<file path="src/rtl/lsu_pkg.sv">
// Shared types and decode helpers for the load/store unit: funct3 codes,
// FSM states, the memory size encoding, and legality/alignment checks.
package lsu_pkg;

    localparam int XLEN_C = 64;

    localparam logic [2:0] F3_B  = 3'b000;
    localparam logic [2:0] F3_H  = 3'b001;
    localparam logic [2:0] F3_W  = 3'b010;
    localparam logic [2:0] F3_D  = 3'b011;
    localparam logic [2:0] F3_BU = 3'b100;
    localparam logic [2:0] F3_HU = 3'b101;
    localparam logic [2:0] F3_WU = 3'b110;

    typedef enum logic [1:0] {
        ST_IDLE  = 2'd0,
        ST_ISSUE = 2'd1,
        ST_WAIT  = 2'd2,
        ST_RESP  = 2'd3
    } lsu_state_e;

    // Encoding matches memory_management sel_mem_size.
    typedef enum logic [1:0] {
        SZ_B = 2'd0,
        SZ_H = 2'd1,
        SZ_W = 2'd2,
        SZ_D = 2'd3
    } mem_size_e;

    function automatic logic f3_legal(input logic store, input logic fp,
                                      input logic [2:0] f3);
        if (fp)
            return (f3 == F3_W) || (f3 == F3_D);
        if (store)
            return !f3[2];
        return f3 != 3'b111;
    endfunction

    function automatic logic misaligned(input mem_size_e sz, input logic [2:0] ea_lo);
        case (sz)
            SZ_H:    return ea_lo[0];
            SZ_W:    return |ea_lo[1:0];
            SZ_D:    return |ea_lo;
            default: return 1'b0;
        endcase
    endfunction

endpackage

</file>
<file path="src/rtl/load_store_unit_if.sv">
// Core request/response and memory_management bus of the load/store unit.
// The slave view belongs to the unit; the master view drives it.
interface load_store_unit_if;

    logic                   req_valid;
    logic                   req_ready;
    logic                   req_store;
    logic                   req_fp;
    logic [2:0]             req_funct3;
    logic [63:0]            req_base;
    logic [63:0]            req_offset;
    logic [63:0]            req_wdata;

    logic                   resp_valid;
    logic [63:0]            resp_rdata;
    logic                   resp_fault;

    logic                   mm_start;
    logic                   mm_store;
    lsu_pkg::mem_size_e     mm_size;
    logic [63:0]            mm_addr;
    logic [63:0]            mm_wdata;
    logic                   mm_done;
    logic [63:0]            mm_rdata;

    modport slave (
        input  req_valid, req_store, req_fp, req_funct3, req_base, req_offset, req_wdata,
        input  mm_done, mm_rdata,
        output req_ready, resp_valid, resp_rdata, resp_fault,
        output mm_start, mm_store, mm_size, mm_addr, mm_wdata
    );

    modport master (
        output req_valid, req_store, req_fp, req_funct3, req_base, req_offset, req_wdata,
        output mm_done, mm_rdata,
        input  req_ready, resp_valid, resp_rdata, resp_fault,
        input  mm_start, mm_store, mm_size, mm_addr, mm_wdata
    );

endinterface

</file>
<file path="src/rtl/load_extend.sv">
// Load data extension: sign/zero-extends integer loads and NaN-boxes FLW.
// Purely combinational so it can also feed the writeback mux.
module load_extend
    import lsu_pkg::*;
#(
    parameter int XLEN = 64
) (
    input  logic [XLEN-1:0] rdata_i,
    input  logic [2:0]      funct3_i,
    input  logic            fp_i,
    output logic [XLEN-1:0] data_o
);

    always_comb begin
        data_o = rdata_i;
        if (fp_i) begin
            if (funct3_i == F3_W)
                data_o = {{(XLEN-32){1'b1}}, rdata_i[31:0]};
        end else begin
            case (funct3_i)
                F3_B:    data_o = {{(XLEN-8){rdata_i[7]}},   rdata_i[7:0]};
                F3_H:    data_o = {{(XLEN-16){rdata_i[15]}}, rdata_i[15:0]};
                F3_W:    data_o = {{(XLEN-32){rdata_i[31]}}, rdata_i[31:0]};
                F3_BU:   data_o = {{(XLEN-8){1'b0}},  rdata_i[7:0]};
                F3_HU:   data_o = {{(XLEN-16){1'b0}}, rdata_i[15:0]};
                F3_WU:   data_o = {{(XLEN-32){1'b0}}, rdata_i[31:0]};
                default: data_o = rdata_i;
            endcase
        end
    end

endmodule

</file>
<file path="src/rtl/load_store_unit.sv">
// Load/store unit: forms the effective address, screens legality/alignment,
// runs one start/done transaction on memory_management and returns one response.
module load_store_unit
    import lsu_pkg::*;
#(
    parameter int XLEN        = 64,
    parameter bit CHECK_ALIGN = 1'b1
) (
    input  logic             clk,
    input  logic             rst_n,
    load_store_unit_if.slave bus
);

    lsu_state_e      state_q, state_d;
    logic            store_q, store_d;
    logic            fp_q, fp_d;
    logic [2:0]      f3_q, f3_d;
    logic [XLEN-1:0] addr_q, addr_d;
    logic [XLEN-1:0] wdata_q, wdata_d;
    logic [XLEN-1:0] rdata_q, rdata_d;
    logic            fault_q, fault_d;

    logic [XLEN-1:0] ea;
    logic [XLEN-1:0] ext_data;
    logic            in_mm;

    assign ea = bus.req_base + bus.req_offset;

    load_extend #(.XLEN(XLEN)) u_load_extend (
        .rdata_i  (bus.mm_rdata),
        .funct3_i (f3_q),
        .fp_i     (fp_q),
        .data_o   (ext_data)
    );

    always_comb begin
        state_d = state_q;
        store_d = store_q;
        fp_d    = fp_q;
        f3_d    = f3_q;
        addr_d  = addr_q;
        wdata_d = wdata_q;
        rdata_d = rdata_q;
        fault_d = fault_q;
        unique case (state_q)
            ST_IDLE: begin
                if (bus.req_valid) begin
                    store_d = bus.req_store;
                    fp_d    = bus.req_fp;
                    f3_d    = bus.req_funct3;
                    addr_d  = ea;
                    wdata_d = bus.req_wdata;
                    rdata_d = '0;
                    fault_d = !f3_legal(bus.req_store, bus.req_fp, bus.req_funct3) ||
                              (CHECK_ALIGN &&
                               misaligned(mem_size_e'(bus.req_funct3[1:0]), ea[2:0]));
                    // Faulting requests skip memory entirely.
                    state_d = fault_d ? ST_RESP : ST_ISSUE;
                end
            end
            ST_ISSUE: state_d = ST_WAIT;
            ST_WAIT: begin
                if (bus.mm_done) begin
                    rdata_d = store_q ? '0 : ext_data;
                    state_d = ST_RESP;
                end
            end
            ST_RESP:  state_d = ST_IDLE;
            default:  state_d = ST_IDLE;
        endcase
    end

    always_ff @(posedge clk or negedge rst_n) begin
        if (!rst_n) begin
            state_q <= ST_IDLE;
            store_q <= 1'b0;
            fp_q    <= 1'b0;
            f3_q    <= 3'b000;
            addr_q  <= '0;
            wdata_q <= '0;
            rdata_q <= '0;
            fault_q <= 1'b0;
        end else begin
            state_q <= state_d;
            store_q <= store_d;
            fp_q    <= fp_d;
            f3_q    <= f3_d;
            addr_q  <= addr_d;
            wdata_q <= wdata_d;
            rdata_q <= rdata_d;
            fault_q <= fault_d;
        end
    end

    // Outputs are gated by state so idle/reset values are always zero.
    assign in_mm          = (state_q == ST_ISSUE) || (state_q == ST_WAIT);
    assign bus.req_ready  = (state_q == ST_IDLE);
    assign bus.mm_start   = (state_q == ST_ISSUE);
    assign bus.mm_store   = in_mm && store_q;
    assign bus.mm_size    = in_mm ? mem_size_e'(f3_q[1:0]) : SZ_B;
    assign bus.mm_addr    = in_mm ? addr_q  : '0;
    assign bus.mm_wdata   = in_mm ? wdata_q : '0;
    assign bus.resp_valid = (state_q == ST_RESP);
    assign bus.resp_rdata = (state_q == ST_RESP) ? rdata_q : '0;
    assign bus.resp_fault = (state_q == ST_RESP) && fault_q;

endmodule

</file>
<file path="src/flat_wrapper.sv">
// flat-port wrapper written by rule: the top's interface ports become plain ports
module load_store_unit_flat import lsu_pkg::*;
#(
    parameter int XLEN        = 64,
    parameter bit CHECK_ALIGN = 1'b1
)
  (clk, rst_n, bus_req_valid, bus_req_store, bus_req_fp, bus_req_funct3, bus_req_base, bus_req_offset, bus_req_wdata, bus_mm_done, bus_mm_rdata, bus_req_ready, bus_resp_valid, bus_resp_rdata, bus_resp_fault, bus_mm_start, bus_mm_store, bus_mm_size, bus_mm_addr, bus_mm_wdata);
  load_store_unit_if bus_i ();
  input  logic clk;
  input  logic rst_n;
  input wire logic [$bits(bus_i.req_valid)-1:0] bus_req_valid;
  input wire logic [$bits(bus_i.req_store)-1:0] bus_req_store;
  input wire logic [$bits(bus_i.req_fp)-1:0] bus_req_fp;
  input wire logic [$bits(bus_i.req_funct3)-1:0] bus_req_funct3;
  input wire logic [$bits(bus_i.req_base)-1:0] bus_req_base;
  input wire logic [$bits(bus_i.req_offset)-1:0] bus_req_offset;
  input wire logic [$bits(bus_i.req_wdata)-1:0] bus_req_wdata;
  input wire logic [$bits(bus_i.mm_done)-1:0] bus_mm_done;
  input wire logic [$bits(bus_i.mm_rdata)-1:0] bus_mm_rdata;
  output wire logic [$bits(bus_i.req_ready)-1:0] bus_req_ready;
  output wire logic [$bits(bus_i.resp_valid)-1:0] bus_resp_valid;
  output wire logic [$bits(bus_i.resp_rdata)-1:0] bus_resp_rdata;
  output wire logic [$bits(bus_i.resp_fault)-1:0] bus_resp_fault;
  output wire logic [$bits(bus_i.mm_start)-1:0] bus_mm_start;
  output wire logic [$bits(bus_i.mm_store)-1:0] bus_mm_store;
  output wire logic [$bits(bus_i.mm_size)-1:0] bus_mm_size;
  output wire logic [$bits(bus_i.mm_addr)-1:0] bus_mm_addr;
  output wire logic [$bits(bus_i.mm_wdata)-1:0] bus_mm_wdata;
  assign bus_i.req_valid = bus_req_valid;
  assign bus_i.req_store = bus_req_store;
  assign bus_i.req_fp = bus_req_fp;
  assign bus_i.req_funct3 = bus_req_funct3;
  assign bus_i.req_base = bus_req_base;
  assign bus_i.req_offset = bus_req_offset;
  assign bus_i.req_wdata = bus_req_wdata;
  assign bus_i.mm_done = bus_mm_done;
  assign bus_i.mm_rdata = bus_mm_rdata;
  assign bus_req_ready = bus_i.req_ready;
  assign bus_resp_valid = bus_i.resp_valid;
  assign bus_resp_rdata = bus_i.resp_rdata;
  assign bus_resp_fault = bus_i.resp_fault;
  assign bus_mm_start = bus_i.mm_start;
  assign bus_mm_store = bus_i.mm_store;
  assign bus_mm_size = bus_i.mm_size;
  assign bus_mm_addr = bus_i.mm_addr;
  assign bus_mm_wdata = bus_i.mm_wdata;
  load_store_unit #(.XLEN(XLEN), .CHECK_ALIGN(CHECK_ALIGN)) u_core (.clk(clk), .rst_n(rst_n), .bus(bus_i));
endmodule
</file>
<file path="config.mk">
export PLATFORM = ihp-sg13g2
export DESIGN_NAME = load_store_unit_flat
export DESIGN_NICKNAME = d
export VERILOG_FILES = /design/src/rtl/lsu_pkg.sv /design/src/rtl/load_store_unit_if.sv /design/src/rtl/load_extend.sv /design/src/rtl/load_store_unit.sv /design/src/flat_wrapper.sv
export SDC_FILE = /design/constraint.sdc
export NUM_CORES = 1
export LEC_CHECK = 0
export ABC_AREA = 0
export BUFFER_PORTS_ARGS = -buffer_cell sg13g2_buf_2
export CORE_AREA = 20 20 264 267
export CTS_CLUSTER_DIAMETER = 40
export CTS_CLUSTER_SIZE = 5
export DETAILED_ROUTE_END_ITERATION = 16
export DIE_AREA = 0 0 284 287
export SLEW_MARGIN = 30
export SYNTH_ARGS = -nofsm -noshare
export SYNTH_HDL_FRONTEND = slang
export SYNTH_SLANG_ARGS = --single-unit
</file>
<file path="constraint.sdc">
create_clock -name clk -period 5.56 [get_ports clk]
set_clock_uncertainty 0.1 [all_clocks]
set_input_delay 1.112 -clock clk [delete_from_list [all_inputs] [get_ports clk]]
set_output_delay 1.112 -clock clk [all_outputs]
set_load 0.05 [all_outputs]
</file>
<file path="ihp-sg13g2_excerpts/config.mk">
# Excerpt of ihp-sg13g2/config.mk
# The design's config.mk overrides what is set with ?=.
export DONT_USE_CELLS += \
sg13g2_lgcp_1 \
sg13g2_sighold \
sg13g2_slgcp_1 \
sg13g2_dfrbp_2
export CORE_MARGIN ?= 17.5
export PLACE_DENSITY ?= 0.65
export MIN_ROUTING_LAYER    ?= Metal2
export MAX_ROUTING_LAYER    ?= Metal5
</file>
<file path="ihp-sg13g2_excerpts/tech.lef">
# Excerpt of ihp-sg13g2/lef/sg13g2_tech.lef
LAYER Metal1
  TYPE ROUTING ;
  DIRECTION HORIZONTAL ;
  PITCH 0.42 ;
  WIDTH 0.16 ;
END Metal1
LAYER Metal2
  TYPE ROUTING ;
  DIRECTION VERTICAL ;
  PITCH 0.48 ;
  WIDTH 0.20 ;
END Metal2
LAYER Metal3
  TYPE ROUTING ;
  DIRECTION HORIZONTAL ;
  PITCH 0.42 ;
  WIDTH 0.20 ;
END Metal3
LAYER Metal4
  TYPE ROUTING ;
  DIRECTION VERTICAL ;
  PITCH 0.48 ;
  WIDTH 0.20 ;
END Metal4
LAYER Metal5
  TYPE ROUTING ;
  DIRECTION HORIZONTAL ;
  PITCH 0.42 ;
  WIDTH 0.20 ;
END Metal5
# Excerpt of ihp-sg13g2/lef/sg13g2_stdcell.lef
SITE CoreSite
  CLASS CORE ;
  SIZE 0.48 BY 3.78 ;
END CoreSite
</file>
<file path="ihp-sg13g2_excerpts/setRC.tcl">
# Excerpt of ihp-sg13g2/setRC.tcl
# Resistance in kohm and capacitance in pF, per um of wire. Final timing uses extracted values instead.
set_layer_rc -layer Metal2 -resistance 2.53519E-03 -capacitance 1.69121E-04
set_layer_rc -layer Metal3 -resistance 1.54329E-03 -capacitance 1.82832E-04
set_layer_rc -layer Metal4 -resistance 6.31424E-04 -capacitance 1.66454E-04
set_layer_rc -layer Metal5 -resistance 6.84051E-04 -capacitance 8.57431E-05
set_wire_rc -signal -resistance 2.07259E-03 -capacitance 1.73072E-04
set_wire_rc -clock -resistance 2.48603E-03 -capacitance 1.44812E-04
</file>
<file path="ihp-sg13g2_excerpts/cells.lib">
/* Parts of the Liberty data used for synthesis and timing (excerpt, values as in the source). It
   holds, for a selection of cell families, the type with the most instances after synthesis of the
   first run. It also covers part of the worst setup path after synthesis of the first run. Delay
   tables are given for some arcs of that path, cut to the rows and columns near its slews and
   loads. Where several tables fit an arc's edges, the slowest sets its delay; tables that set no
   delay on this path are left out. Other cells, attributes and tables are omitted. */
/* ihp-sg13g2/lib/sg13g2_stdcell_typ_1p20V_25C.lib */
library (sg13g2_stdcell_typ_1p20V_25C) {
  delay_model : table_lookup;
  capacitive_load_unit (1,pf);
  leakage_power_unit : "1pW";
  time_unit : "1ns";
  voltage_unit : "1V";
  input_threshold_pct_fall : 50;
  input_threshold_pct_rise : 50;
  nom_temperature : 25;
  nom_voltage : 1.2;
  output_threshold_pct_fall : 50;
  output_threshold_pct_rise : 50;
  slew_lower_threshold_pct_fall : 20;
  slew_lower_threshold_pct_rise : 20;
  slew_upper_threshold_pct_fall : 80;
  slew_upper_threshold_pct_rise : 80;
  operating_conditions (sg13g2_stdcell_typ_1p20V_25C) {
    process : 1;
    temperature : 25;
    voltage : 1.2;
  }
  lu_table_template (TIMING_DELAY_7x7ds1) {
    variable_1 : input_net_transition;
    variable_2 : total_output_net_capacitance;
  }
  cell (sg13g2_a21oi_1) {
    area : 9.072;
    cell_leakage_power : 114.477;
    pin (Y) {
      direction : "output";
      function : "!((A1*A2)+B1)";
    }
    pin (A1) {
      direction : "input";
      capacitance : 0.00301392;
    }
    pin (A2) {
      direction : "input";
      capacitance : 0.00304949;
    }
    pin (B1) {
      direction : "input";
      capacitance : 0.00287829;
    }
  }
  cell (sg13g2_and2_1) {
    area : 9.072;
    cell_leakage_power : 137.61;
    pin (X) {
      direction : "output";
      function : "(A*B)";
    }
    pin (A) {
      direction : "input";
      capacitance : 0.00254256;
    }
    pin (B) {
      direction : "input";
      capacitance : 0.00253612;
    }
  }
  cell (sg13g2_buf_16) {
    area : 45.36;
    pin (X) {
      direction : "output";
      function : "A";
      timing () {
        related_pin : "A";
        timing_sense : positive_unate;
        timing_type : combinational;
        cell_rise (TIMING_DELAY_7x7ds1) {
          index_1 ("0.0186, 0.0966");
          index_2 ("0.001, 0.3744");
          values ( \
            "0.0559696, 0.129942", \
            "0.09361, 0.168776" \
          );
        }
      }
    }
    pin (A) {
      direction : "input";
      capacitance : 0.0170499;
    }
  }
  cell (sg13g2_dfrbpq_1) {
    area : 48.9888;
    cell_leakage_power : 510.516;
    pin (Q) {
      direction : "output";
      function : "IQ";
    }
    pin (CLK) {
      direction : "input";
      capacitance : 0.00276968;
    }
    pin (D) {
      direction : "input";
      capacitance : 0.00141962;
    }
    pin (RESET_B) {
      direction : "input";
      capacitance : 0.00508666;
    }
    ff (IQ,IQN) {
      clear : "RESET_B'";
      clocked_on : "CLK";
      next_state : "D";
    }
  }
  cell (sg13g2_nand2_1) {
    area : 7.2576;
    cell_leakage_power : 81.2456;
    pin (Y) {
      direction : "output";
      function : "!(A*B)";
    }
    pin (A) {
      direction : "input";
      capacitance : 0.00288593;
    }
    pin (B) {
      direction : "input";
      capacitance : 0.00297812;
    }
  }
  cell (sg13g2_nor3_2) {
    area : 16.3296;
    pin (Y) {
      direction : "output";
      function : "!(A+B+C)";
      timing () {
        related_pin : "C";
        timing_sense : negative_unate;
        timing_type : combinational;
        cell_rise (TIMING_DELAY_7x7ds1) {
          index_1 ("0.0186, 0.0966, 0.174");
          index_2 ("0.001, 0.0468, 0.078");
          values ( \
            "0.0462979, 0.253526, 0.390759", \
            "0.0695274, 0.282839, 0.420789", \
            "0.0837911, 0.313448, 0.451341" \
          );
        }
      }
    }
    pin (A) {
      direction : "input";
      capacitance : 0.00575969;
    }
    pin (B) {
      direction : "input";
      capacitance : 0.0057518;
    }
    pin (C) {
      direction : "input";
      capacitance : 0.00557185;
    }
  }
  cell (sg13g2_o21ai_1) {
    area : 9.072;
    cell_leakage_power : 126.64;
    pin (Y) {
      direction : "output";
      function : "!((A1+A2)*B1)";
      timing () {
        related_pin : "A1";
        timing_sense : negative_unate;
        timing_type : combinational;
        cell_fall (TIMING_DELAY_7x7ds1) {
          index_1 ("0.0186, 0.0966, 0.174, 0.3294");
          index_2 ("0.001, 0.0234");
          values ( \
            "0.0463427, 0.141384", \
            "0.0732122, 0.176555", \
            "0.089886, 0.206298", \
            "0.11147, 0.254549" \
          );
        }
      }
    }
    pin (A1) {
      direction : "input";
      capacitance : 0.00337155;
    }
    pin (A2) {
      direction : "input";
      capacitance : 0.0033406;
    }
    pin (B1) {
      direction : "input";
      capacitance : 0.00320963;
    }
  }
  cell (sg13g2_xor2_1) {
    area : 14.5152;
    pin (X) {
      direction : "output";
      function : "(A^B)";
      timing () {
        related_pin : "B";
        timing_sense : positive_unate;
        timing_type : combinational;
        when : "!A";
        cell_rise (TIMING_DELAY_7x7ds1) {
          index_1 ("0.0186, 0.0966");
          index_2 ("0.001, 0.0234");
          values ( \
            "0.0748588, 0.203347", \
            "0.106176, 0.236836" \
          );
        }
      }
    }
    pin (A) {
      direction : "input";
      capacitance : 0.00574527;
    }
    pin (B) {
      direction : "input";
      capacitance : 0.00513561;
    }
  }
}
</file>
Yosys cells after proc, flatten, opt, wreduce, memory -nomap -nowiden
Cells that the tools add are included.
- mux-type cells: 31
- equal/unequal tests: 16
- add/subtract/negate cells: 1
- reductions and logical operators: 15
- operators by type and width (operator ; count):
    $mux W64 ; 8
    $pmux W64 S6 ; 1
    $pmux W64 S2 ; 1
    $add A64 B64 Y64 ; 1
    $mux W1 ; 15
    $eq A3 B2 Y1 const B ; 3
    $eq A3 B3 Y1 const B ; 3
    $eq A2 B2 Y1 const B ; 4
    $mux W2 ; 4
    $pmux W2 S4 ; 1
    $eq A2 B1 Y1 const B ; 2
    $ne A2 B2 Y1 const B ; 2
    $reduce_and A2 Y1 ; 2
    $eq A3 B1 Y1 const B ; 1
    $logic_not A3 Y1 ; 1
    $logic_or A1 B1 Y1 ; 3
    $ne A3 B3 Y1 const B ; 1
    $pmux W1 S3 ; 1
    $reduce_and A3 Y1 ; 1
    $reduce_or A3 Y1 ; 1
    $logic_and A1 B1 Y1 ; 2
    $logic_not A1 Y1 ; 2
    $logic_not A2 Y1 ; 1
    $reduce_bool A2 Y1 ; 1
    $reduce_or A2 Y1 ; 1
- input port bits: 265
- word-level logic and storage cells: 71
- bits in registers: 200
- output and inout port bits: 199

Longest topological paths before layout
Gate-level depths: netlist of the first run.
- word-level depth: 15
- depth in mapped cells: 16
- depth with buffers taken out: 14

By module
From an unflattened synthesis of the first run, not the netlist that was laid out.
- cells, all modules: 1710
- area total of the unflattened synthesis: 24327.0 um^2
- by module, submodules not included (module ; area each (um^2) ; sequential area each (um^2) ; cells an instance ; instances):
    load_store_unit ; 23120.4 ; 9797.8 ; 1578 ; 1
    load_extend ; 1206.6 ; 0.0 ; 132 ; 1

Worst setup path before layout of the first run
No wires, ideal clock.
- path type: input port to flip-flop
- start point: in bus_req_base[23]
- end point: reg u_core.addr_q[63]
- data arrival time: 2.840 ns
- buffers on the path: 1
- path slack: 2.494 ns
- setup time: 0.126 ns
- data required time: 5.334 ns
- cell stages on the path: 15
- cells stage by stage: buf_16 -> xor2_1 -> and4_2 -> o21ai_1 -> o21ai_1 -> o21ai_1 -> nor3_2 -> nor3_2 -> a221oi_1 -> a21oi_2 -> o21ai_1 -> nand2b_2 -> a21oi_2 -> xnor2_1 -> o21ai_1
- word-level cells in the longest chain between the ends: 1
- RTL lines (element ; line ; RTL):
    start: declaration ; flat_wrapper.sv:15 ; input wire logic [$bits(bus_i.req_base)-1:0] bus_req_base;
    $add A64 B64 Y64 ; load_store_unit.sv:27 ; assign ea = bus.req_base + bus.req_offset;
    end signal: assignment ; load_store_unit.sv:88 ; addr_q <= addr_d;
    end: declaration ; load_store_unit.sv:18 ; logic [XLEN-1:0] addr_q, addr_d;
Every way passes these cells.
A chain may end at the register's enable or synchronous reset.

Worst setup path in the final report of the first run
- start point: reg u_core.state_q[0]
- end point: out bus_mm_wdata[29]
- word-level cells in the longest chain between the ends: 3
- elaborated cells between the ends (all ways): 4
- those cells by class: 2 x eq/ne; 1 x mux; 1 x reduce/logical
- RTL lines (element ; line ; RTL):
    start: declaration ; load_store_unit.sv:14 ; lsu_state_e state_q, state_d;
    start signal: assignment ; load_store_unit.sv:84 ; state_q <= state_d;
    $eq A2 B1 Y1 / $eq A2 B2 Y1 (equally long branches) ; load_store_unit.sv:96 ; assign in_mm = (state_q == ST_ISSUE) || (state_q == ST_WAIT);
    $logic_or A1 B1 Y1 (*) ; load_store_unit.sv:96 ;
    $mux W64 (*) ; load_store_unit.sv:102 ; assign bus.mm_wdata = in_mm ? wdata_q : '0;
    end: declaration ; flat_wrapper.sv:28 ; output wire logic [$bits(bus_i.mm_wdata)-1:0] bus_mm_wdata;
Mark *: on every way between the ends. The rest lies on a longest branch, timed or not.

The excerpt's cells in the synthesized netlist of the first run
- instances and area (library cell ; count ; area of all instances (um^2)):
    and2_1 ; 226 ; 2050.3
    dfrbpq_1 ; 200 ; 9797.8
    o21ai_1 ; 199 ; 1805.3
    nand2_1 ; 168 ; 1219.3
    a21oi_1 ; 121 ; 1097.7
    xor2_1 ; 56 ; 812.9
    nor3_2 ; 5 ; 81.6
    buf_16 ; 2 ; 90.7
    other types (25) ; 616 ; 6650.9
    all cells ; 1593 ; 23606.4

Slew, load and delay along the worst setup path after synthesis of the first run
No wires, ideal clock.
- path type: input port to flip-flop
- arrival at the input port: 1.1120 ns
- arc by arc (library cell ; pins ; transitions ; input slew (ns) ; load capacitance (pF) ; arc delay (ns) ; output arrival (ns)):
    buf_16 ; A->X ; rise->rise ; 0.0000 ; 0.0264 ; 0.0520 ; 1.1640
    xor2_1 ; B->X ; rise->rise ; 0.0197 ; 0.0139 ; 0.1491 ; 1.3131
    and4_2 ; C->X ; rise->rise ; 0.1414 ; 0.0109 ; 0.2284 ; 1.5415
    o21ai_1 ; B1->Y ; rise->fall ; 0.0592 ; 0.0032 ; 0.0514 ; 1.5929
    o21ai_1 ; A2->Y ; fall->rise ; 0.0412 ; 0.0122 ; 0.1466 ; 1.7396
    o21ai_1 ; A1->Y ; rise->fall ; 0.1560 ; 0.0086 ; 0.1243 ; 1.8638
    nor3_2 ; C->Y ; fall->rise ; 0.0830 ; 0.0058 ; 0.0875 ; 1.9513
    nor3_2 ; B->Y ; rise->fall ; 0.0820 ; 0.0177 ; 0.0732 ; 2.0245
    a221oi_1 ; B2->Y ; fall->rise ; 0.0687 ; 0.0150 ; 0.2510 ; 2.2755
    a21oi_2 ; A2->Y ; rise->fall ; 0.2540 ; 0.0082 ; 0.1207 ; 2.3962
    o21ai_1 ; A2->Y ; fall->rise ; 0.0712 ; 0.0109 ; 0.1501 ; 2.5463
    nand2b_2 ; B->Y ; rise->fall ; 0.1470 ; 0.0060 ; 0.0712 ; 2.6175
    a21oi_2 ; A2->Y ; fall->rise ; 0.0523 ; 0.0051 ; 0.0752 ; 2.6927
    xnor2_1 ; B->Y ; rise->rise ; 0.0579 ; 0.0035 ; 0.0920 ; 2.7847
    o21ai_1 ; A2->Y ; rise->fall ; 0.0656 ; 0.0014 ; 0.0553 ; 2.8399
- data arrival time: 2.8399 ns
- data required time: 5.3341 ns
- path slack: 2.4941 ns

==> metrics.txt, run 1 <==
CP cell instances=nor2b_1, or2_1, buf_1, buf_1, buf_1, buf_1, buf_1, and2_1, buf_2; dpl cell area=27,680 sq um; Hold Violations, Final=0; PostCTS Resize Cnt=0; Critical Path Max Stage Delay=around 0.23 ns; Worst R2R Setup Slack=3.54 ns; All-Layer GR Usage=0.1004; Layout Nets=2,370; Data required, critical path=4.35 ns; Tapcells=0; Wirelength per Cell=30.54 um; synth top area cells=dfrbpq_1, and2_1, o21ai_1; Slew headroom=0.8697; PD cells=254.3 nW/um^2; top cell type's share of synthesized area=0.4150; routed wire length=64,470 um; Setup TNS=0 ns; Worst-path clk slew=0.04 ns; CP endpoint kind=output port; H-tree depth=5; most frequent cell after synthesis=and2_1; R2R cell count=11; Initial Utilization=0.4002; Synth Warn #=1; Metal2 WL=about 30,000 um; DP Wirelength=between 50,000 and 60,000 um; routed wl Metal3=32,770 um; row count=64; Reg2Reg Capture Point=u_core.addr_q[12]$_DFFE_PN0P_; vias in the first global route=13.24k; first-iteration detailed-routing DRC count=628; die width=284 um; total number of vias=12.68k; Worst setup startpoint=u_core.state_q[0]$_DFFE_PN0P_; Worst R2R Start=u_core.state_q[0]$_DFFE_PN0P_; worst-skew pair later-pin latency=0.37 ns; Startpoint Class=register; Cells after Synth=between 1.5k and 2k; Multi-input gate area=12,570 sq um; Hold Crit Class=register to register; post-synthesis cell type count=33; CP Buf/Inv Count=6; CP endpoint=bus_mm_wdata[29]; first-pass GRT wire length=94,050 um; WS Path Type=register to output port; Worst Path Arrival=2.11 ns; max-fanout violation count=1; Final Critical Period=3.321 ns; DRT Pass-1 Iters=4; Cell Area, Synth=23,610 sq um; run status=finished with violations; post-synthesis sequential area ratio=0.4150; Metal4 wire len=1592 um; ys flop type=dfrbpq_1; Tcrit/Tclk final=0.5972; Final setup viols=0; unrepaired setup endpoints after global routing=false; maximum number of pins on one net before global-route repair=17; number of setup buffers added after CTS=0; Routed Antenna Nets=0; CTS tree=done; GPL Wtd Cong=0.6184; ant diodes=0; proportion of layout cells with a drive suffix above 1=0.2482; clock buffer count from CTS=49; Synth Register Bits=200; register area=9798 sq um; Num Clock Sinks=200; Fmax=0.3011 GHz; Area Growth Syn to Fin=23.83%; DRC violations left=0; slew of the pin with the lowest slew margin=roughly 0.33 ns; Final Slew Violations=0; worst hold path startpoint=u_core.addr_q[9]$_DFFE_PN0P_; cell family with most CP delay=buffers and inverters; hold slack final=approximately 0.18 ns; Critical-path top delay cell=buf_1; Layout fillers=3,512; max cap viols=0; Synthesized Nets=1,858; Layout Utilization=0.4955; crit-path max FO=8; initial antenna violation count=0; most used cell, CP=buf_1; vias per inst=6.006; Root Driver=buf_8; syn avg cell area=14.82 sq um; CORE AREA=just under 60,000 sq um; GRT Residual Overflow=0; failing checks=max-fanout violations; cts hold-fix bufs=0; I/O Buffers=approximately 460; full die area=81,510 sq um; Die Ht=287 um; cell depth of the worst setup path=9; Ports=approximately 460; Pleak=2.035 uW; Max IR drop VDD=4.655 mV; top post-synthesis cells by count=and2_1, dfrbpq_1, o21ai_1, nand2_1, a21oi_1; Final Cell Area=29,230 sq um; Yosys top cell by area=dfrbpq_1; Clock Tree Buf Depth=3
## placed cells by master, fill, tap and decap left out, types with 56 or more instances in the layout
cell type and instances:
o21ai_1 199, buf_1 129, dfrbpq_1 200, a21oi_1 121
nand2_1 168, mux2_1 81, xnor2_1 70, xor2_1 56
buf_2 464, nor2_1 81, and2_1 226
## tightest hold or removal path, stage by stage (launching register included)
cell      delay, ns
dfrbpq_1       0.18
nand2_1        0.04
o21ai_1        0.04
## metal layers
layer / share of wire / GRT usage
Metal3: 0.51 / 0.1833
Metal5: 0 / 0
Metal2: 0.47 / 0.2192
Metal4: 0.025 / 0.002461
## area by class of cell
type / count / area share
Clock buffer: 49 / 0.05146
Clock inverter: 8 / 0.001490
Inverter: 32 / 0.005959
Multi-Input combinational cell: 1229 / 0.4299
Sequential cell: 200 / 0.3352
Timing Repair Buffer: 593 / 0.1760
## per-stage QoR
step                      setup WS (ns)  std cells  total power (uW)
final                             2.239       2111              7433
after global routing              1.962       2111              7783
after CTS                         2.121       2111              7476
after detailed placement          2.036       2054              6143
after global placement            2.076       2054              6103
after floorplan                   2.494       1593              5162
## cell families after synthesis
logic type	Yosys count	share of synthesized area
AND/OR/NAND/NOR	635	0.2337
AO/OA/AOI/OAI	387	0.1589
flip-flops	200	0.4150
buffers and inverters	164	0.05265
XOR/XNOR	126	0.07748
multiplexers	81	0.06226
## registers in the layout, indices dropped and copies added (netlist names)
| name | flops |
|---|---|
| u_core.addr_q | 64 |
| u_core.f3_q | 3 |
| u_core.fault_q | 1 |
| u_core.fp_q | 1 |
| u_core.rdata_q | 64 |
| u_core.state_q | 2 |
| u_core.store_q | 1 |
| u_core.wdata_q | 64 |
## where the power goes
| group | total, uW | switching [uW] | internal, uW |
|---|---|---|---|
| clock network | 1320 | 455 | 859 |
| logic | 2960 | 1950 | 1010 |
| registers | 3160 | 248 | 2910 |
| total | 7430 | 2650 | 4780 |
## worst min-delay path by stage
stage                                     end  slack (ns)  cells after the start
2_1_floorplan   u_core.addr_q[63]$_DFFE_PN0P_        0.16                      2
3_3_place_gp   u_core.rdata_q[47]$_DFFE_PN0P_        0.17                      2
5_1_grt         u_core.addr_q[33]$_DFFE_PN0P_        0.19                      2
6_report         u_core.addr_q[9]$_DFFE_PN0P_        0.18                      2
4_1_cts        u_core.rdata_q[58]$_DFFE_PN0P_        0.18                      2
3_5_place_dp    u_core.addr_q[33]$_DFFE_PN0P_        0.18                      2
(Power assumes the default switching activity.)
==> run 2: changes to the inputs <==
==> constraint.sdc (replaced) <==
create_clock -name clk -period 3.5 [get_ports clk]
set_clock_uncertainty 0.1 [all_clocks]
set_input_delay 0.7 -clock clk [delete_from_list [all_inputs] [get_ports clk]]
set_output_delay 0.7 -clock clk [all_outputs]
set_load 0.05 [all_outputs]
==> run 2 against run 1 <==
Against the previous run: critical path type is now primary input to register; via count up 0.65%; the flow still finishes with violations (max-fanout violations); total power up 60%; combinational power up 60%.
==> metrics.txt, run 2 (synthesized netlist as in run 1, its figures left out) <==
Initial Utilization=0.4002; Layout Cells excl Fill=2,111; routed wire length=64,470 um; failing checks=max-fanout violations; PostCTS Resize Cnt=0; Setup WS pre-CTS=0.3825 ns; Ports=464; vias per inst=6.045; Worst Path Arrival=2.90 ns; Layout Nets=2,370; most frequent cells in the layout=buf_2, and2_1, dfrbpq_1; CP cell instances=buf_2, buf_1, xor2_1, and2_1, nand2_1, nor4_1, nor4_2, nor3_2, nor3_2, a221oi_1, a21oi_2, o21ai_1, nand2b_2, a21oi_2, xnor2_1, o21ai_1; DP Wirelength=53,780 um; vias in the first global route=~13k; Tcrit/Tclk final=0.7912; Metal3 Use GR=0.1818; cts hold-fix bufs=0; total number of vias=12.76k; GRT Residual Overflow=0; number of setup buffers added after CTS=0; most common cell after layout, fill and taps aside=buf_2; hold slack final=0.1804 ns; All-Layer GR Usage=0.1005; first-pass GRT wire length=between 90,000 and 100,000 um; full die area=around 82,000 sq um; GPL Wtd Cong=0.6168; Root Driver=buf_8; row count=64; clock buffer count from CTS=49; Worst R2R Setup Slack=roughly 1.7 ns; proportion of layout cells with a drive suffix above 1=0.2487; Worst-path clk slew=~0.03 ns; DRC violations left=0; CP endpoint kind=register; Slew headroom=0.8592; ant diodes=0; Startpoint Class=primary input; Final setup viols=0; Fmax=0.3611 GHz; Critical Path Max Stage Delay=0.30 ns; Critical-path top delay cell=a221oi_1; die width=284 um; worst-skew pair later-pin latency=0.37 ns; CP Buf/Inv Count=2; Pleak=2.041 uW; Tapcells=0; fin worst setup slack=0.7309 ns; crit-path max FO=8; Metal4 Resource Use GR=0.0006954; Area Growth Syn to Fin=23.90%; initial antenna violation count=0; WS Path Type=primary input to register; Hold Crit Class=register to register; dpl cells=2,054; Most Used Layer, Global Route=Metal2; CTS tree=done; Largest regs=u_core.addr_q (64), u_core.rdata_q (64), u_core.wdata_q (64); Num Clock Sinks=200; I/O Buffers=463; Max IR drop VDD=3.786 mV; max-fanout violation count=1; Data required, critical path=3.63 ns; PD cells=~410 nW/um^2; Routed Antenna Nets=0; cell family with most CP delay=simple AND/OR/NAND/NOR gates; maximum number of pins on one net before global-route repair=17; H-tree depth=5; dpl cell area=27,700 sq um; Wirelength per Cell=30.54 um; Clock Tree Buf Depth=3; first-iteration detailed-routing DRC count=510; Setup TNS=0 ns; unrepaired setup endpoints after global routing=false; Die Ht=287 um; Final Slew Violations=0; max cap viols=0; DRT Pass-1 Iters=5; CORE AREA=58,990 sq um; run status=finished with violations; Hold Violations, Final=0; Metal2 Resource Use GR=0.2231; Final Critical Period=2.769 ns; Final Cell Area=29,250 sq um; slew of the pin with the lowest slew margin=approximately 0.35 ns
## run 2: final timing paths
kind / start / end / cells past startpoint
max in group asynchronous: rst_n / u_core.rdata_q[21]$_DFFE_PN0P_ / 5
min in group asynchronous: rst_n / u_core.rdata_q[58]$_DFFE_PN0P_ / 2
max reg2reg: u_core.state_q[0]$_DFFE_PN0P_ / u_core.wdata_q[24]$_DFFE_PN0P_ / 6
min: u_core.rdata_q[24]$_DFFE_PN0P_ / u_core.rdata_q[24]$_DFFE_PN0P_ / 2
max: bus_req_base[10] / u_core.addr_q[63]$_DFFE_PN0P_ / 16
min reg2reg: u_core.rdata_q[24]$_DFFE_PN0P_ / u_core.rdata_q[24]$_DFFE_PN0P_ / 2
## run 2: where the power goes
group | internal, uW | switching [uW]
Sequential | 4620 | 385
Clock | 1370 | 744
Combinational | 1620 | 3120
## run 2: cell type report
cell class	instances	area [sq um]
clock buffers	49	1504
clock inverters	8	43.55
fillers	3488	29740
inverters	32	174.2
multi-input cells	1229	12570
flip-flops and latches	200	9798
repair buffers	593	5162
## run 2: routing by layer
layer | vias to the layer above | routed length (um)
Metal2 | 6034 | 30290
Metal4 | 0 | 1433
Metal1 | 6540 | -
Metal3 | 187 | 32750
Metal5 | - | 0
## run 2: worst register-to-register path, delay by kind of cell (launching register included)
kind | cells | stage delay, ns
simple gates | 2 | 0.40
mux | 1 | 0.21
buf+inv | 3 | 0.76
flops | 1 | 0.21
## run 2: stage by stage
stage	total power (uW)	utilization
finish	11860	0.4958
detailed placement	9771	0.4696
global route	12400	0.4958
global placement	9719	0.4696
CTS	11910	0.4958
floorplan	8199	-
==> run 3: changes to the inputs <==
==> constraint.sdc (replaced) <==
create_clock -name clk -period 2.6 [get_ports clk]
set_clock_uncertainty 0.1 [all_clocks]
set_input_delay 0.52 -clock clk [delete_from_list [all_inputs] [get_ports clk]]
set_output_delay 0.52 -clock clk [all_outputs]
set_load 0.05 [all_outputs]
==> run 3 against run 2 <==
Against the previous run: the run still ends with max-fanout violations unresolved; final cell count rose by 6.3%; die area did not move; sequential share of layout area fell by 1.1 points; hold slack barely moved; final area rose by 3.4%; total power rose by 35%; critical endpoint unchanged; largest cell class unchanged; highest routed layer is now Metal5.
==> metrics.txt, run 3 (synthesized netlist as in run 1, its figures left out) <==
Hold Violations, Final=0; Largest regs=u_core.addr_q (64), u_core.rdata_q (64), u_core.wdata_q (64); Final setup viols=0; Hold Crit Class=register to register; Fmax=0.4200 GHz; slew of the pin with the lowest slew margin=0.2830 ns; Metal3 Use GR=0.1878; Max IR drop VDD=approximately 6.5 mV; Slew headroom=0.8871; routed wire length=66,380 um; max cap viols=0; crit-path max FO=3; Metal2 WL=roughly 30,000 um; Final Slew Violations=0; proportion of layout cells with a drive suffix above 1=0.2392; CORE AREA=58,990 sq um; full die area=81,510 sq um; Reg2Reg Capture Point=u_core.rdata_q[58]$_DFFE_PN0P_; Setup TNS=0 ns; Startpoint Class=primary input; Num Clock Sinks=200; Metal2 Resource Use GR=0.2232; Layout fillers=about 3.5k; WS Path Type=primary input to register; dpl cell area=28,700 sq um; Layout Nets=2,504; Initial Utilization=0.4002; initial antenna violation count=0; ant diodes=0; Most Used Layer, Global Route=Metal2; first-iteration detailed-routing DRC count=644; Data required, critical path=2.75 ns; Metal4 Resource Use GR=0.005403; most common cell after layout, fill and taps aside=buf_2; Die Ht=287 um; I/O Buffers=463; number of setup buffers added after CTS=0; Worst-path clk slew=about 0.03 ns; failing checks=max-fanout violations; Routed Antenna Nets=0; R2R cell count=7; DRT Pass-1 Iters=5; Clock Tree Buf Depth=3; worst hold path startpoint=u_core.rdata_q[24]$_DFFE_PN0P_; hold-critical path depth=2; H-tree depth=5; PostCTS Resize Cnt=0; Metal4 wire len=1894 um; vias in the first global route=13.93k; row count=64; Tapcells=0; GRT Residual Overflow=0; Root Driver=buf_8; Pleak=1.975 uW; maximum number of pins on one net before global-route repair=17; Area Growth Syn to Fin=28.13%; Worst R2R Start=u_core.fp_q$_DFFE_PN0P_; Ports=464; Worst Path Arrival=2.53 ns; CP endpoint kind=register; run status=finished with violations; PD cells=around 530 nW/um^2; max-fanout violation count=1; All-Layer GR Usage=0.1032; hold endpoint=u_core.rdata_q[24]$_DFFE_PN0P_; vias per inst=5.907; Wirelength per Cell=29.57 um; unrepaired setup endpoints after global routing=false; dpl cells=2,188; CTS tree=done; die width=around 280 um; DRC violations left=0; DP Wirelength=55,850 um; most frequent cells in the layout=buf_2, buf_1, and2_1; routed wl Metal3=33,600 um; Layout Cells excl Fill=around 2.2k; first-pass GRT wire length=97,340 um; clock buffer count from CTS=49; total number of vias=13.26k; Final Critical Period=2.381 ns; GPL Wtd Cong=0.6177; cts hold-fix bufs=0; worst-skew pair later-pin latency=0.38 ns; Tcrit/Tclk final=0.9158; Final Cell Area=30,250 sq um; total chip power=16,050 uW; Worst R2R Setup Slack=0.95 ns
## run 3: worst max-delay path by stage
stage                                               end  depth (start not counted)  slack (ns)                          start
after global routing                    bus_mm_addr[20]                          6       0.008  u_core.state_q[0]$_DFFE_PN0P_
final                     u_core.addr_q[63]$_DFFE_PN0P_                         17        0.22             bus_req_offset[36]
after detailed placement  u_core.addr_q[61]$_DFFE_PN0P_                         15       -0.14                bus_req_base[0]
after global placement    u_core.addr_q[63]$_DFFE_PN0P_                         17       -0.13              bus_req_offset[2]
after CTS                               bus_mm_addr[23]                          7        0.15  u_core.state_q[1]$_DFFE_PN0P_
after floorplan           u_core.addr_q[63]$_DFFE_PN0P_                         15        0.13               bus_req_base[23]
## run 3: final cells by class
class                   count  area [sq um]  share of cell area
clock buffers              49          1504             0.04973
clock inverters             8         43.55            0.001440
repair buffers            727          6162              0.2037
inverters                  32         174.2            0.005758
multi-input cells        1229         12570              0.4155
flip-flops and latches    200          9798              0.3239
## run 3: critical path: stages
cell and delay [ns]:
buf_2 0.06, xor2_1 0.14, nand4_1 0.16, nand2b_1 0.14, buf_1 0.10, nor3_2 0.11
nand2_1 0.15, o21ai_1 0.22, nor3_2 0.08, a221oi_1 0.19, buf_1 0.14, a21oi_2 0.07
o21ai_1 0.13, nand2b_2 0.07, a21oi_2 0.08, xnor2_1 0.10, o21ai_1 0.06
## run 3: per-stage QoR
stage,hold WS (ns),util,setup slack [ns]
2_1_floorplan,0.1614,-,0.1261
3_3_place_gp,0.1706,0.4865,-0.1347
3_5_place_dp,0.1746,0.4865,-0.1403
4_1_cts,0.1828,0.5128,0.1537
5_1_grt,0.1877,0.5128,0.008433
6_report,0.1806,0.5128,0.2189
## run 3: power by group
group	switching (uW)	internal [uW]
registers	527	6220
logic	4240	2240
clock network	989	1840
## run 3: metal layers
metal | share of wire | vias to the layer above
Metal5 | 0.00078 | -
Metal4 | 0.029 | 4
Metal3 | 0.51 | 268
Metal2 | 0.46 | 6174
Metal1 | - | 6815
